**config.mk**
```make
export PLATFORM = asap7
export DESIGN_NAME = btn_debounce_flat
export DESIGN_NICKNAME = d
export VERILOG_FILES = /design/src/rtl/btn_debounce_pkg.sv /design/src/rtl/btn_debounce_if.sv /design/src/rtl/btn_debounce_ch.sv /design/src/rtl/btn_debounce.sv /design/src/flat_wrapper.sv
export SDC_FILE = /design/constraint.sdc
export NUM_CORES = 1
export LEC_CHECK = 0
export BUFFER_PORTS_ARGS = -buffer_cell BUFx3_ASAP7_75t_R
export CORE_AREA = 1 1 15.5 15.7
export CORNER = BC
export DETAILED_ROUTE_END_ITERATION = 7
export DIE_AREA = 0 0 16.5 16.7
export SLEW_MARGIN = 20
export SYNTH_ARGS = -nofsm -noshare
export SYNTH_HDL_FRONTEND = slang
export SYNTH_HIERARCHICAL = 1
export SYNTH_MINIMUM_KEEP_SIZE = 0
export SYNTH_SLANG_ARGS = --single-unit
```
**constraint.sdc**
```tcl
# times in ps, capacitances in fF
create_clock -name CLK -period 640 [get_ports CLK]
set_clock_uncertainty 20 [all_clocks]
set_input_delay 128 -clock CLK [delete_from_list [all_inputs] [get_ports CLK]]
set_output_delay 128 -clock CLK [all_outputs]
set_load 1 [all_outputs]
```
**src/rtl/btn_debounce_pkg.sv**
```systemverilog
// rtl/btn_debounce_pkg.sv - shared types and constants for the four-channel button debouncer
//
// Contents:
//   ch_state_t    per-channel debounce state
//   SEL_RESET     btn_sel value after reset (channel 0 selected)
//   REPEAT_FIRST  ticks from acceptance to the first auto-repeat pulse
//   REPEAT_NEXT   ticks between subsequent auto-repeat pulses
//   sel_code()    one-cold selection word for the lowest pressed channel

package btn_debounce_pkg;

  typedef enum logic [1:0] {
    RELEASED    = 2'd0,
    PRESS_CHK   = 2'd1,
    PRESSED     = 2'd2,
    RELEASE_CHK = 2'd3
  } ch_state_t;

  localparam logic [3:0]  SEL_RESET    = 4'b1110;
  localparam int unsigned REPEAT_FIRST = 500;
  localparam int unsigned REPEAT_NEXT  = 100;
  localparam int          REPEAT_W     = 9;

  // Walk from the top index down so the lowest set bit wins.
  function automatic logic [3:0] sel_code(input logic [3:0] press);
    logic [3:0] one;
    logic [3:0] code;
    one  = 4'b0001;
    code = SEL_RESET;
    for (int i = 3; i >= 0; i--) begin
      if (press[i]) code = ~(one << i);
    end
    return code;
  endfunction

endpackage

```
**src/rtl/btn_debounce_if.sv**
```systemverilog
// rtl/btn_debounce_if.sv - button bundle between the pad side and the debouncer
//
// Signals:
//   btn_raw    raw pushbuttons, active-low, asynchronous
//   btn_db     debounced levels, active-low
//   btn_press  one-cycle press pulses, active-high
//   btn_sel    latched one-cold code of the last accepted press
// Modports:
//   master  drives btn_raw, observes the debounced outputs
//   slave   the debouncer itself

interface btn_debounce_if;
  logic [3:0] btn_raw;
  logic [3:0] btn_db;
  logic [3:0] btn_press;
  logic [3:0] btn_sel;

  modport master (output btn_raw, input btn_db, input btn_press, input btn_sel);
  modport slave  (input btn_raw, output btn_db, output btn_press, output btn_sel);
endinterface

```
**src/rtl/btn_debounce_ch.sv**
```systemverilog
// rtl/btn_debounce_ch.sv - one debounce channel: synchroniser, state machine, stability counter
//
// Ports:
//   CLK    system clock, rising edge
//   RST    synchronous active-high reset
//   tick   one-cycle sample strobe from the shared prescaler
//   raw    raw button, active-low, asynchronous
//   db     debounced level, active-low, registered
//   press  one-cycle pulse after the tick that accepts a press
// Build option: BTN_DEBOUNCE_AUTOREPEAT_EN adds auto-repeat pulses while held.

module btn_debounce_ch
  import btn_debounce_pkg::*;
#(
  parameter int STABLE_TICKS = 20
) (
  input  logic CLK,
  input  logic RST,
  input  logic tick,
  input  logic raw,
  output logic db,
  output logic press
);

  localparam logic [7:0] STABLE = 8'(STABLE_TICKS);

  logic      sync_1;
  logic      sync_2;
  ch_state_t state;
  ch_state_t state_nxt;
  logic [7:0] cnt;
  logic [7:0] cnt_nxt;
  logic      accept;
  logic      press_nxt;

  always_ff @(posedge CLK) begin
    if (RST) begin
      sync_1 <= 1'b1;
      sync_2 <= 1'b1;
      state  <= RELEASED;
      cnt    <= 8'd0;
      db     <= 1'b1;
      press  <= 1'b0;
    end else begin
      sync_1 <= raw;
      sync_2 <= sync_1;
      state  <= state_nxt;
      cnt    <= cnt_nxt;
      // Decode from the next state so db lines up with the state register.
      db     <= !(state_nxt == PRESSED || state_nxt == RELEASE_CHK);
      press  <= press_nxt;
    end
  end

  always_comb begin
    state_nxt = state;
    cnt_nxt   = cnt;
    accept    = 1'b0;
    if (tick) begin
      case (state)
        RELEASED: begin
          if (!sync_2) begin
            cnt_nxt   = 8'd1;
            state_nxt = PRESS_CHK;
          end
        end
        PRESS_CHK: begin
          if (!sync_2) begin
            cnt_nxt = cnt + 8'd1;
            if (cnt_nxt == STABLE) begin
              state_nxt = PRESSED;
              accept    = 1'b1;
            end
          end else begin
            cnt_nxt   = 8'd0;
            state_nxt = RELEASED;
          end
        end
        PRESSED: begin
          if (sync_2) begin
            cnt_nxt   = 8'd1;
            state_nxt = RELEASE_CHK;
          end
        end
        RELEASE_CHK: begin
          if (sync_2) begin
            cnt_nxt = cnt + 8'd1;
            if (cnt_nxt == STABLE) state_nxt = RELEASED;
          end else begin
            cnt_nxt   = 8'd0;
            state_nxt = PRESSED;
          end
        end
        default: begin
          cnt_nxt   = 8'd0;
          state_nxt = RELEASED;
        end
      endcase
    end
  end

`ifdef BTN_DEBOUNCE_AUTOREPEAT_EN
  logic [REPEAT_W-1:0] rep_cnt;
  logic                rep_first_done;
  logic                rep_held;
  logic                rep_hit;

  // Only ticks that confirm the button is still down advance the repeat timer.
  assign rep_held = tick && (state == PRESSED) && !sync_2;
  assign rep_hit  = rep_held &&
                    ((rep_cnt + REPEAT_W'(1)) ==
                     (rep_first_done ? REPEAT_W'(REPEAT_NEXT) : REPEAT_W'(REPEAT_FIRST)));

  always_ff @(posedge CLK) begin
    if (RST || accept) begin
      rep_cnt        <= '0;
      rep_first_done <= 1'b0;
    end else if (rep_hit) begin
      rep_cnt        <= '0;
      rep_first_done <= 1'b1;
    end else if (rep_held) begin
      rep_cnt <= rep_cnt + REPEAT_W'(1);
    end
  end

  assign press_nxt = accept | rep_hit;
`else
  assign press_nxt = accept;
`endif

endmodule

```
**src/rtl/btn_debounce.sv**
```systemverilog
// rtl/btn_debounce.sv - four-channel pushbutton debouncer with press pulses and selection latch
//
// Ports:
//   CLK   system clock, rising edge
//   RST   synchronous active-high reset
//   bus   btn_debounce_if.slave: btn_raw in; btn_db, btn_press, btn_sel out
// Parameters:
//   TICK_DIV      CLK cycles per sample tick (2..2^20)
//   STABLE_TICKS  equal consecutive samples to accept a level change (2..255)
// Build option: BTN_DEBOUNCE_AUTOREPEAT_EN enables auto-repeat in each channel.

module btn_debounce
  import btn_debounce_pkg::*;
#(
  parameter int TICK_DIV     = 50000,
  parameter int STABLE_TICKS = 20
) (
  input  logic           CLK,
  input  logic           RST,
  btn_debounce_if.slave  bus
);

  localparam int PW = $clog2(TICK_DIV);

  logic [PW-1:0] presc;
  logic          tick;
  logic [3:0]    db;
  logic [3:0]    press;
  logic [3:0]    sel;

  // Tick is the last prescaler count, i.e. the cycle on which it wraps to 0.
  assign tick = (presc == PW'(TICK_DIV - 1));

  always_ff @(posedge CLK) begin
    if (RST) begin
      presc <= '0;
    end else if (tick) begin
      presc <= '0;
    end else begin
      presc <= presc + PW'(1);
    end
  end

  for (genvar i = 0; i < 4; i++) begin : g_ch
    btn_debounce_ch #(
      .STABLE_TICKS(STABLE_TICKS)
    ) u_ch (
      .CLK  (CLK),
      .RST  (RST),
      .tick (tick),
      .raw  (bus.btn_raw[i]),
      .db   (db[i]),
      .press(press[i])
    );
  end

  always_ff @(posedge CLK) begin
    if (RST) begin
      sel <= SEL_RESET;
    end else if (|press) begin
      sel <= sel_code(press);
    end
  end

  assign bus.btn_db    = db;
  assign bus.btn_press = press;
  assign bus.btn_sel   = sel;

endmodule

```
**src/flat_wrapper.sv**
```systemverilog
// flat-port wrapper written by rule: the top's interface ports become plain ports
module btn_debounce_flat import btn_debounce_pkg::*;
#(
  parameter int TICK_DIV     = 50000,
  parameter int STABLE_TICKS = 20
)
  (CLK, RST, bus_btn_raw, bus_btn_db, bus_btn_press, bus_btn_sel);
  btn_debounce_if bus_i ();
  input  logic CLK;
  input  logic RST;
  input wire logic [$bits(bus_i.btn_raw)-1:0] bus_btn_raw;
  output wire logic [$bits(bus_i.btn_db)-1:0] bus_btn_db;
  output wire logic [$bits(bus_i.btn_press)-1:0] bus_btn_press;
  output wire logic [$bits(bus_i.btn_sel)-1:0] bus_btn_sel;
  assign bus_i.btn_raw = bus_btn_raw;
  assign bus_btn_db = bus_i.btn_db;
  assign bus_btn_press = bus_i.btn_press;
  assign bus_btn_sel = bus_i.btn_sel;
  btn_debounce #(.TICK_DIV(TICK_DIV), .STABLE_TICKS(STABLE_TICKS)) u_core (.CLK(CLK), .RST(RST), .bus(bus_i));
endmodule
```
==> results of run 1 <==
[kinds of logic (layout without fill, tap and decap cells)]
kind of cell,after synthesis,in the layout
compound gates,112,112
xor+xnor,9,9
buf+inv,74,92
flops,76,76
simple gates,170,170
[per-stage QoR]
stage	utilization	total power (uW)	std cells	instance area, um^2
final	0.297	302	567	62.6
after detailed placement	0.290	198	551	61.1
after global placement	0.290	198	551	61.1
after global routing	0.297	310	567	62.6
after floorplan	-	196	441	57.9
after CTS	0.297	305	567	62.6
[cell usage in the layout (no fill, tap or decap), types with 14 or more instances in the layout]
| cell type | n |
|---|---|
| AO21x1_ASAP7_75t_R | 29 |
| AOI21x1_ASAP7_75t_R | 28 |
| BUFx3_ASAP7_75t_R | 17 |
| DFFHQNx1_ASAP7_75t_R | 76 |
| INVx1_ASAP7_75t_R | 59 |
| NAND2x1_ASAP7_75t_R | 18 |
| NOR2x1_ASAP7_75t_R | 14 |
| OAI21x1_ASAP7_75t_R | 15 |
| OR2x2_ASAP7_75t_R | 18 |
| OR3x1_ASAP7_75t_R | 41 |
| OR4x1_ASAP7_75t_R | 15 |
| OR5x1_ASAP7_75t_R | 15 |
[cell type report]
cell class | count | area (um^2)
Sequential cell | 76 | 22.2
Timing Repair Buffer | 17 | 1.49
Inverter | 59 | 2.58
Clock inverter | 1 | 0.0729
Tap cell | 108 | 3.15
Multi-Input combinational cell | 291 | 31.7
Clock buffer | 15 | 1.44
Fill cell | 922 | 148
[worst max-delay path, delay by kind of cell, from the launching register on]
family | cells | cell delay (ps)
AND/OR/NAND/NOR | 5 | 182
flip-flops | 1 | 54
buffers and inverters | 1 | 40
AO/OA/AOI/OAI | 1 | 10
[power by group]
group / leakage (uW) / internal, uW / switching [uW]
registers: 0.0120 / 180 / 1.68
clock network: 0.00108 / 49.7 / 60.9
logic: 0.0248 / 3.91 / 6.16
total: 0.0379 / 233 / 68.7
[worst paths after layout]
| check | start | end | slack (ps) | cells past startpoint |
|---|---|---|---|---|
| worst max register to register | u_core/presc[0] | u_core/g_ch[0].u_ch/cnt[3] | 317 | 7 |
| worst max-delay path | u_core/presc[0] | u_core/g_ch[0].u_ch/cnt[3] | 317 | 7 |
| worst min-delay path | u_core/g_ch[2].u_ch/sync_1 | u_core/g_ch[2].u_ch/sync_2 | 9 | 1 |
| worst min register to register | u_core/g_ch[2].u_ch/sync_1 | u_core/g_ch[2].u_ch/sync_2 | 9 | 1 |
[flip-flops by register name (all words and copies together), names as in the netlist]
name,flops
u_core/g_ch.u_ch/db,4
u_core/bus.btn_sel,4
u_core/g_ch.u_ch/sync_2,4
u_core/g_ch.u_ch/press,4
u_core/g_ch.u_ch/cnt,32
u_core/g_ch.u_ch/state,8
u_core/presc,16
u_core/g_ch.u_ch/sync_1,4
[metal layers]
metal	share of wire	vias to the layer above	global-route usage	routed length, um
M5	0.022	0	0.0167	21
M7	0	-	0	0
M6	0	0	0	0
M2	0.41	2056	0.0991	394
M4	0.061	20	0.0143	59
M3	0.51	141	0.0880	491
M1	-	1596	-	-
==> impl_metrics.ini, run 1 <==
[worst_setup_path]
cp.required_ps = 654
critPathMaxStageDelay_ps = 54
critical-path-top-cell-by-count = OR5x1_ASAP7_75t_R
data_arrival_time_of_the_worst_path_ps = 338
cp-start-kind = register
timing.critical_path.slowest_stage_cell = DFFHQNx1_ASAP7_75t_R
worst-setup-path-type = register to register
critPathMaxFanout = 15
timing.critical_path.cells = OR5x1 -> OR4x1 -> NOR2x1 -> INVx1 -> OR3x1 -> OR5x1 -> AOI21x1
cp_endpoint_kind = register

[floorplan]
placement_rows = 54
floorplan.die.height_um = 16.7
start_util = 0.275
dieArea_um2 = 276
fp.dieW_um = 16.5
io_pins = 18
core-area_um2 = 211

[placement]
io_buffers = 17
detailedPlace.worstSlack_ps = 310
dp_hpwl_um = 679
placer_congestion = 0.513

[routing]
detail-route-antenna-nets = 0
drt_pre_antenna_iters = 4
drc = 0
detailedRoute.firstIterationViolations = 64
via_per_inst = 6.72
drt-total-wl_um = 966
wire_per_inst_um = 1.70
dr_total_vias = 3813

[synth]
yosys.cell_count.top_type = DFFHQNx1_ASAP7_75t_R
synth-adder-area-share = 0
ys_types = 35
synth-seq-cells = 76
ys_top_cells_by_area = DFFHQNx1_ASAP7_75t_R (38%), OR3x1_ASAP7_75t_R (6.2%), AOI21x1_ASAP7_75t_R (5.6%), INVx1_ASAP7_75t_R (4.5%), AO21x1_ASAP7_75t_R (4.4%)
yosysWarnings = 37
syn_area_per_cell_um2 = 0.131
synth.yosys.seq_area_share = 0.382
post_synth_arst_share = 0
share_of_the_synthesized_netlist_area_taken_by_xor_and_xnor_gates = 0.0249
largest_family_of_logic_cells_by_synthesized_area = simple AND/OR/NAND/NOR gates
synth_commonest_cells = DFFHQNx1_ASAP7_75t_R (76), INVx1_ASAP7_75t_R (59), OR3x1_ASAP7_75t_R (41), AO21x1_ASAP7_75t_R (29), AOI21x1_ASAP7_75t_R (28)
synthesis.instances = 441
post_synthesis_instance_area_um2 = 57.9
ys.flop_type = DFFHQNx1_ASAP7_75t_R
post-synth-top-area-fraction = 0.382
mappedNetlistNets = 447
synthSimpleGateAreaFrac = 0.290
synthDominantAreaCellType = DFFHQNx1_ASAP7_75t_R
complex_gate_fraction_of_the_synthesized_area = 0.233

[clock_network]
clk-insertion-delay-late_ps = 48
post_cts_resized = 0
cts_max_path_buffers = 2
holdBufCountCts = 0
post-cts-setup-buffers = 0
cts-buffers-inserted = 9
clk_pin_slew_ps = 17
cts_htree_levels = 3
clockRootBuffer = BUFx4_ASAP7_75t_R
cts_tree = done
tritoncts_num_sinks = 76

[timing]
worst_slew_pin_slew_ps = 141
maxClockFrequency_mhz = 3090
hold_ws_ps = 8.70
final_period_minus_worst_setup_slack_ps = 323
final_hold_vio_count = 0
grt_setup_unrepaired = no
max_slew_margin = 0.560
maxSlewViolCount = 0
post_layout_worst_setup_margin_ps = 317
setup_viol_count_final = 0
finalSetupTns_ps = 0
fin_crit_sh = 0.505

[run_status]
result_of_the_run = finished clean

[pwr]
vdd_drop_max_mv = 0.932
leakage_uw = 0.0379
power_per_cell_area_mw_per_mm2 = 4820

[finish]
final_layout_size_suffix_gt1_frac = 0.259
num-nets-final = 460
syn_to_final_growth_pct = 8.10
n_antenna_cell = 0

[grt]
first_global_vias = 3660
largest_net_degree_at_the_start_of_global_routing = 53
grt_first_pass_wirelength_mm = 1.63
globalRouteOverflowTotal = 0
grt_usage = 0.0446

[flow_run]
maxCapViolations = 0

[min_path]
hold_class = register to register
No activity file was read; power rests on OpenSTA's default activity.
==> run 2, diff against run 1 <==
==> constraint.sdc (replaced) <==
# times in ps, capacitances in fF
create_clock -name CLK -period 270 [get_ports CLK]
set_clock_uncertainty 20 [all_clocks]
set_input_delay 54 -clock CLK [delete_from_list [all_inputs] [get_ports CLK]]
set_output_delay 54 -clock CLK [all_outputs]
set_load 1 [all_outputs]
==> impl_metrics.ini, run 2 (synthesis gave the netlist of run 1 again) <==
[run_status]
result_of_the_run = finished clean

[pwr]
power_frac_seq = 0.566
vdd_drop_max_mv = 2.64
leakage_uw = 0.0411
switching_component_of_the_power_uw = 162
p_int_uw = 595
comb_power_share = 0.039
power_per_cell_area_mw_per_mm2 = 11700
pwr-share-clk = 0.395
switching_share = 0.214

[worst_setup_path]
cp.required_ps = 284
worst-setup-path-type = register to register
cp-start-kind = register
cp_endpoint_kind = register
timing.critical_path.slowest_stage_cell = DFFHQNx2_ASAP7_75t_R
critPathMaxStageDelay_ps = 43
timing.critical_path.cells = OR5x1 -> OR4x1 -> NOR2x2 -> BUFx3 -> NAND2x1 -> OR5x1 -> AO21x1 -> AOI21x1
critical-path-top-cell-by-count = OR5x1_ASAP7_75t_R
data_arrival_time_of_the_worst_path_ps = 274
critPathMaxFanout = 9

[clock_network]
clk-insertion-delay-late_ps = 47
tritoncts_num_sinks = 76
cts-buffers-inserted = 9
clockRootBuffer = BUFx4_ASAP7_75t_R
cts_max_path_buffers = 2
cts_htree_levels = 3
post_cts_resized = 0
cts_tree = done
clk_pin_slew_ps = 17

[timing]
final_hold_vio_count = 0
grt_setup_unrepaired = no
worst_slew_pin_slew_ps = 71.3
maxClockFrequency_mhz = 3850
maxSlewViolCount = 0
finalSetupTns_ps = 0
max_slew_margin = 0.777
post_layout_worst_setup_margin_ps = 9.93
fin_crit_sh = 0.963
final_period_minus_worst_setup_slack_ps = 260
setup_viol_count_final = 0

[min_path]
hold_class = input pin to register

[grt]
globalRouteOverflowTotal = 0
grt_first_pass_wirelength_mm = 1.68
largest_net_degree_at_the_start_of_global_routing = 25
grt_usage = 0.0461
first_global_vias = 3736

[floorplan]
io_pins = 18
core-area_um2 = 211
floorplan.die.height_um = 16.7
placement_rows = 54
start_util = 0.275
dieArea_um2 = 276
fp.dieW_um = 16.5

[finish]
largest-register = u_core/g_ch.u_ch/cnt
largest_registers = u_core/g_ch.u_ch/cnt x32, u_core/presc x16, u_core/g_ch.u_ch/state x8
final_layout_size_suffix_gt1_frac = 0.304
most_frequent_cells_in_the_layout = DFFHQNx1_ASAP7_75t_R (74), INVx1_ASAP7_75t_R (56), OR3x1_ASAP7_75t_R (41)
finish.instance_area_um2 = 64.9
num-nets-final = 482
n_antenna_cell = 0
stdcell_count = 588
largest_register_ff_count = 32
syn_to_final_growth_pct = 12.1
fin_util = 0.308
layout.cells.most_common = DFFHQNx1_ASAP7_75t_R

[routing]
drc = 0
wire_per_inst_um = 1.68
dr_total_vias = 3958
detailroute.wirelength.m3_um = 477
detail-route-antenna-nets = 0
via_per_inst = 6.73
m4_wirelength_um = 61
route.layer.m2.wl_um = 426
drt_pre_antenna_iters = 3
detailedRoute.firstIterationViolations = 123
drt-total-wl_um = 988

[placement]
placer_congestion = 0.532
dp_hpwl_um = 717
number_of_cells_in_the_design_after_placement = 569
io_buffers = 17
detailedPlace.worstSlack_ps = 7.38
dpl-instance-area_um2 = 62.9

[flow_run]
maxCapViolations = 0
run 2: per-stage QoR:
stage	total power (uW)	hold slack, ps
after floorplan	466	8.79
after detailed placement	472	9.42
after global placement	472	9.42
final	757	5.69
after CTS	763	4.22
after global routing	778	3.37
run 2: final timing paths:
kind	from	slack (ps)	endpoint	cells past startpoint
max reg2reg	u_core/presc[3]	10	u_core/g_ch[0].u_ch/cnt[4]	8
min reg2reg	u_core/g_ch[0].u_ch/sync_1	9	u_core/g_ch[0].u_ch/sync_2	1
min	RST	6	u_core/g_ch[2].u_ch/sync_1	2
max	u_core/presc[3]	10	u_core/g_ch[0].u_ch/cnt[4]	8
run 2: layer usage:
layer,vias up,GRT usage,share of wire
M7,-,0,0
M6,0,0,0
M5,0,0.0167,0.022
M4,20,0.0138,0.062
M3,132,0.0870,0.48
M2,2167,0.108,0.43
M1,1639,-,-
run 2: power groups by stage:
stage	clock network [uW]	registers (uW)	logic (uW)
after floorplan	0	445	20.4
after global placement	0	444	28.5
after detailed placement	0	444	28.5
after CTS	305	428	29.9
after global routing	319	428	31.1
final	299	428	29.6
run 2: layout make-up:
type	count	area, um^2
inverter	59	2.67
sequential	76	22.2
tap	108	3.15
timing repair buffer	39	3.35
clock buffer	15	1.76
multi-input combinational	291	31.8
fill	926	146
run 2: worst max-delay path, delay by kind of cell (launching register included):
kind                   cells  cell delay (ps)
and+or+nand+nor            5              131
buffers and inverters      1               24
DFF                        1               43
AOI/OAI and AO/OA          2               26
run 2: repair_timing:
action,in CTS,in global routing
endpoints found under the hold margin,4,0
hold buffers,4,0
setup buffers,0,0
==> run 3, diff against run 2 <==
--- a/config.mk
+++ b/config.mk
@@ -6,13 +6,11 @@
 export NUM_CORES = 1
 export LEC_CHECK = 0
 export BUFFER_PORTS_ARGS = -buffer_cell BUFx3_ASAP7_75t_R
-export CORE_AREA = 1 1 15.5 15.7
+export CORE_AREA = 1 1 15.1 15.3
 export CORNER = BC
 export DETAILED_ROUTE_END_ITERATION = 7
-export DIE_AREA = 0 0 16.5 16.7
+export DIE_AREA = 0 0 16.1 16.3
 export SLEW_MARGIN = 20
 export SYNTH_ARGS = -nofsm -noshare
 export SYNTH_HDL_FRONTEND = slang
-export SYNTH_HIERARCHICAL = 1
-export SYNTH_MINIMUM_KEEP_SIZE = 0
 export SYNTH_SLANG_ARGS = --single-unit
==> impl_metrics.ini, run 3 <==
[finish]
most_frequent_cells_in_the_layout = DFFHQNx1_ASAP7_75t_R (76), INVx1_ASAP7_75t_R (49), OR3x1_ASAP7_75t_R (32)
final_layout_size_suffix_gt1_frac = 0.260
ff_latch_area_um2 = 22.2
nFillCells = 858
num-nets-final = 447
largest_registers = u_core.g_ch.u_ch.cnt x32, u_core.presc x16, u_core.g_ch.u_ch.state x8
finish.instance_area_um2 = 60.5
n_antenna_cell = 0
fin_util = 0.307
footprint_of_the_multi_input_gates_um2 = 28.0
layout.cells.most_common = DFFHQNx1_ASAP7_75t_R
largest-register = u_core.g_ch.u_ch.cnt
syn_to_final_growth_pct = 11.7
largest_register_ff_count = 32

[pwr]
leakage_uw = 0.0373
post-layout-total-power_uw = 779
vdd_drop_max_mv = 3.43
power_per_cell_area_mw_per_mm2 = 12900

[synth]
post-synth-top-area-fraction = 0.410
yosys.cell_count.top_type = DFFHQNx1_ASAP7_75t_R
synthesis.instances = 417
ys_top_cells_by_area = DFFHQNx1_ASAP7_75t_R (41%), OR3x1_ASAP7_75t_R (5.2%), INVx1_ASAP7_75t_R (4.0%), AND3x1_ASAP7_75t_R (3.9%), NAND2x1_ASAP7_75t_R (3.9%)
synth.yosys.seq_area_share = 0.410
post_synthesis_instance_area_um2 = 54.1
synthDominantAreaCellType = DFFHQNx1_ASAP7_75t_R
mappedNetlistNets = 423
syn_area_per_cell_um2 = 0.130
ys.flop_type = DFFHQNx1_ASAP7_75t_R
ys_types = 31
synth_commonest_cells = DFFHQNx1_ASAP7_75t_R (76), INVx1_ASAP7_75t_R (49), OR3x1_ASAP7_75t_R (32), AND3x1_ASAP7_75t_R (24), NAND2x1_ASAP7_75t_R (24)
synth-seq-cells = 76
yosysWarnings = 1
post_synth_arst_share = 0

[worst_setup_path]
cp_endpoint_kind = register
cp.required_ps = 286
r2r_start = u_core.presc[3]
cp-start-kind = register
data_arrival_time_of_the_worst_path_ps = 273
worst-setup-path-type = register to register
critPathLaunch = u_core.presc[3]
critPathMaxFanout = 10

[timing]
worst_slew_pin_slew_ps = 95.7
setup_viol_count_final = 0
maxSlewViolCount = 0
max_slew_margin = 0.701
grt_setup_unrepaired = no
final_hold_vio_count = 0
final_period_minus_worst_setup_slack_ps = 257
hold_ws_ps = 8.33
finalSetupTns_ps = 0
maxClockFrequency_mhz = 3890
fin_crit_sh = 0.952

[clock_network]
cts_max_path_buffers = 2
clockRootBuffer = BUFx4_ASAP7_75t_R
clk-insertion-delay-late_ps = 48
clk_pin_slew_ps = 20
post-cts-setup-buffers = 0
tritoncts_num_sinks = 76
post_cts_resized = 0
cts_htree_levels = 3
cts_tree = done
cts-buffers-inserted = 9

[flow_run]
maxCapViolations = 0

[floorplan]
io_pins = 18
dieArea_um2 = 262
core-area_um2 = 197
fp.dieW_um = 16.1
floorplan.die.height_um = 16.3
placement_rows = 52
start_util = 0.274

[routing]
drc = 0
detail-route-antenna-nets = 0
drt_pre_antenna_iters = 4
wire_per_inst_um = 1.73
drt-total-wl_um = 953
route.layer.m2.wl_um = 399
detailedRoute.firstIterationViolations = 90
m4_wirelength_um = 57
detailroute.wirelength.m3_um = 479
dr_total_vias = 3606
via_per_inst = 6.56

[placement]
dp_hpwl_um = 692
placer_congestion = 0.540
io_buffers = 17
dpl-instance-area_um2 = 58.0

[grt]
grt_usage = 0.0449
gr-usage-m2 = 0.101
first_global_vias = 3342
grt_first_pass_wirelength_mm = 1.55
grtUsagem3 = 0.0901
m4_usage = 0.0159
largest_net_degree_at_the_start_of_global_routing = 35
globalRoute.busiestLayer = M2
globalRouteOverflowTotal = 0

[min_path]
hold_class = input pin to register
hold_path_startpoint = bus_btn_raw[1]

[run_status]
result_of_the_run = finished clean
==> run 3: path summary, 6_finish.rpt <==
check                               end  slack [ps]  cells past startpoint
max reg2reg  u_core.g_ch[0].u_ch.cnt[0]          13                      6
max          u_core.g_ch[0].u_ch.cnt[0]          13                      6
min reg2reg  u_core.g_ch[3].u_ch.sync_2          11                      1
min          u_core.g_ch[1].u_ch.sync_1           8                      3
==> run 3: routing by layer <==
layer / vias up / part of all wire
M1: 1497 / -
M2: 1953 / 0.42
M3: 136 / 0.50
M4: 20 / 0.060
M5: 0 / 0.018
M6: 0 / 0
M7: - / 0
==> run 3: worst max-delay path, cell delays in order, from the launching register on <==
cell,delay [ps]
DFFHQNx1_ASAP7_75t_R,40
OR4x1_ASAP7_75t_R,36
OR4x1_ASAP7_75t_R,43
OR3x1_ASAP7_75t_R,45
BUFx3_ASAP7_75t_R,27
OR3x1_ASAP7_75t_R,23
AOI21x1_ASAP7_75t_R,9
==> run 3: power breakdown <==
| group | switching [uW] | internal (uW) |
|---|---|---|
| Clock | 169 | 151 |
| Combinational | 17.7 | 13.2 |
| Sequential | 2.49 | 425 |
| Total | 189 | 589 |
==> run 3: through the flow <==
step,cells,setup WS (ps)
final,550,13.0
after global routing,550,8.30
after CTS,550,14.1
after detailed placement,530,18.5
after global placement,530,21.7
after floorplan,417,24.0
==> run 3: cell families after synthesis <==
kind of cell	Yosys count	share of synthesized area
xor gates and xnor gates	16	0.0474
and+or+nand+nor	188	0.336
AOI/OAI and AO/OA	66	0.133
DFF	76	0.410
buffers and inverters	71	0.0736
==> run 3: final cells by class <==
cell class                 instances  share of cell area
inverter                          49              0.0354
sequential                        76               0.367
tap                              104              0.0502
clock buffer                      11              0.0244
timing repair buffer              35              0.0497
multi-input combinational        270               0.463
clock inverter                     5              0.0113
==> run 3: timing repair <==
action	CTS	global route
endpoints found under the setup margin	0	0
hold buffers	4	0
endpoints found under the hold margin	4	0
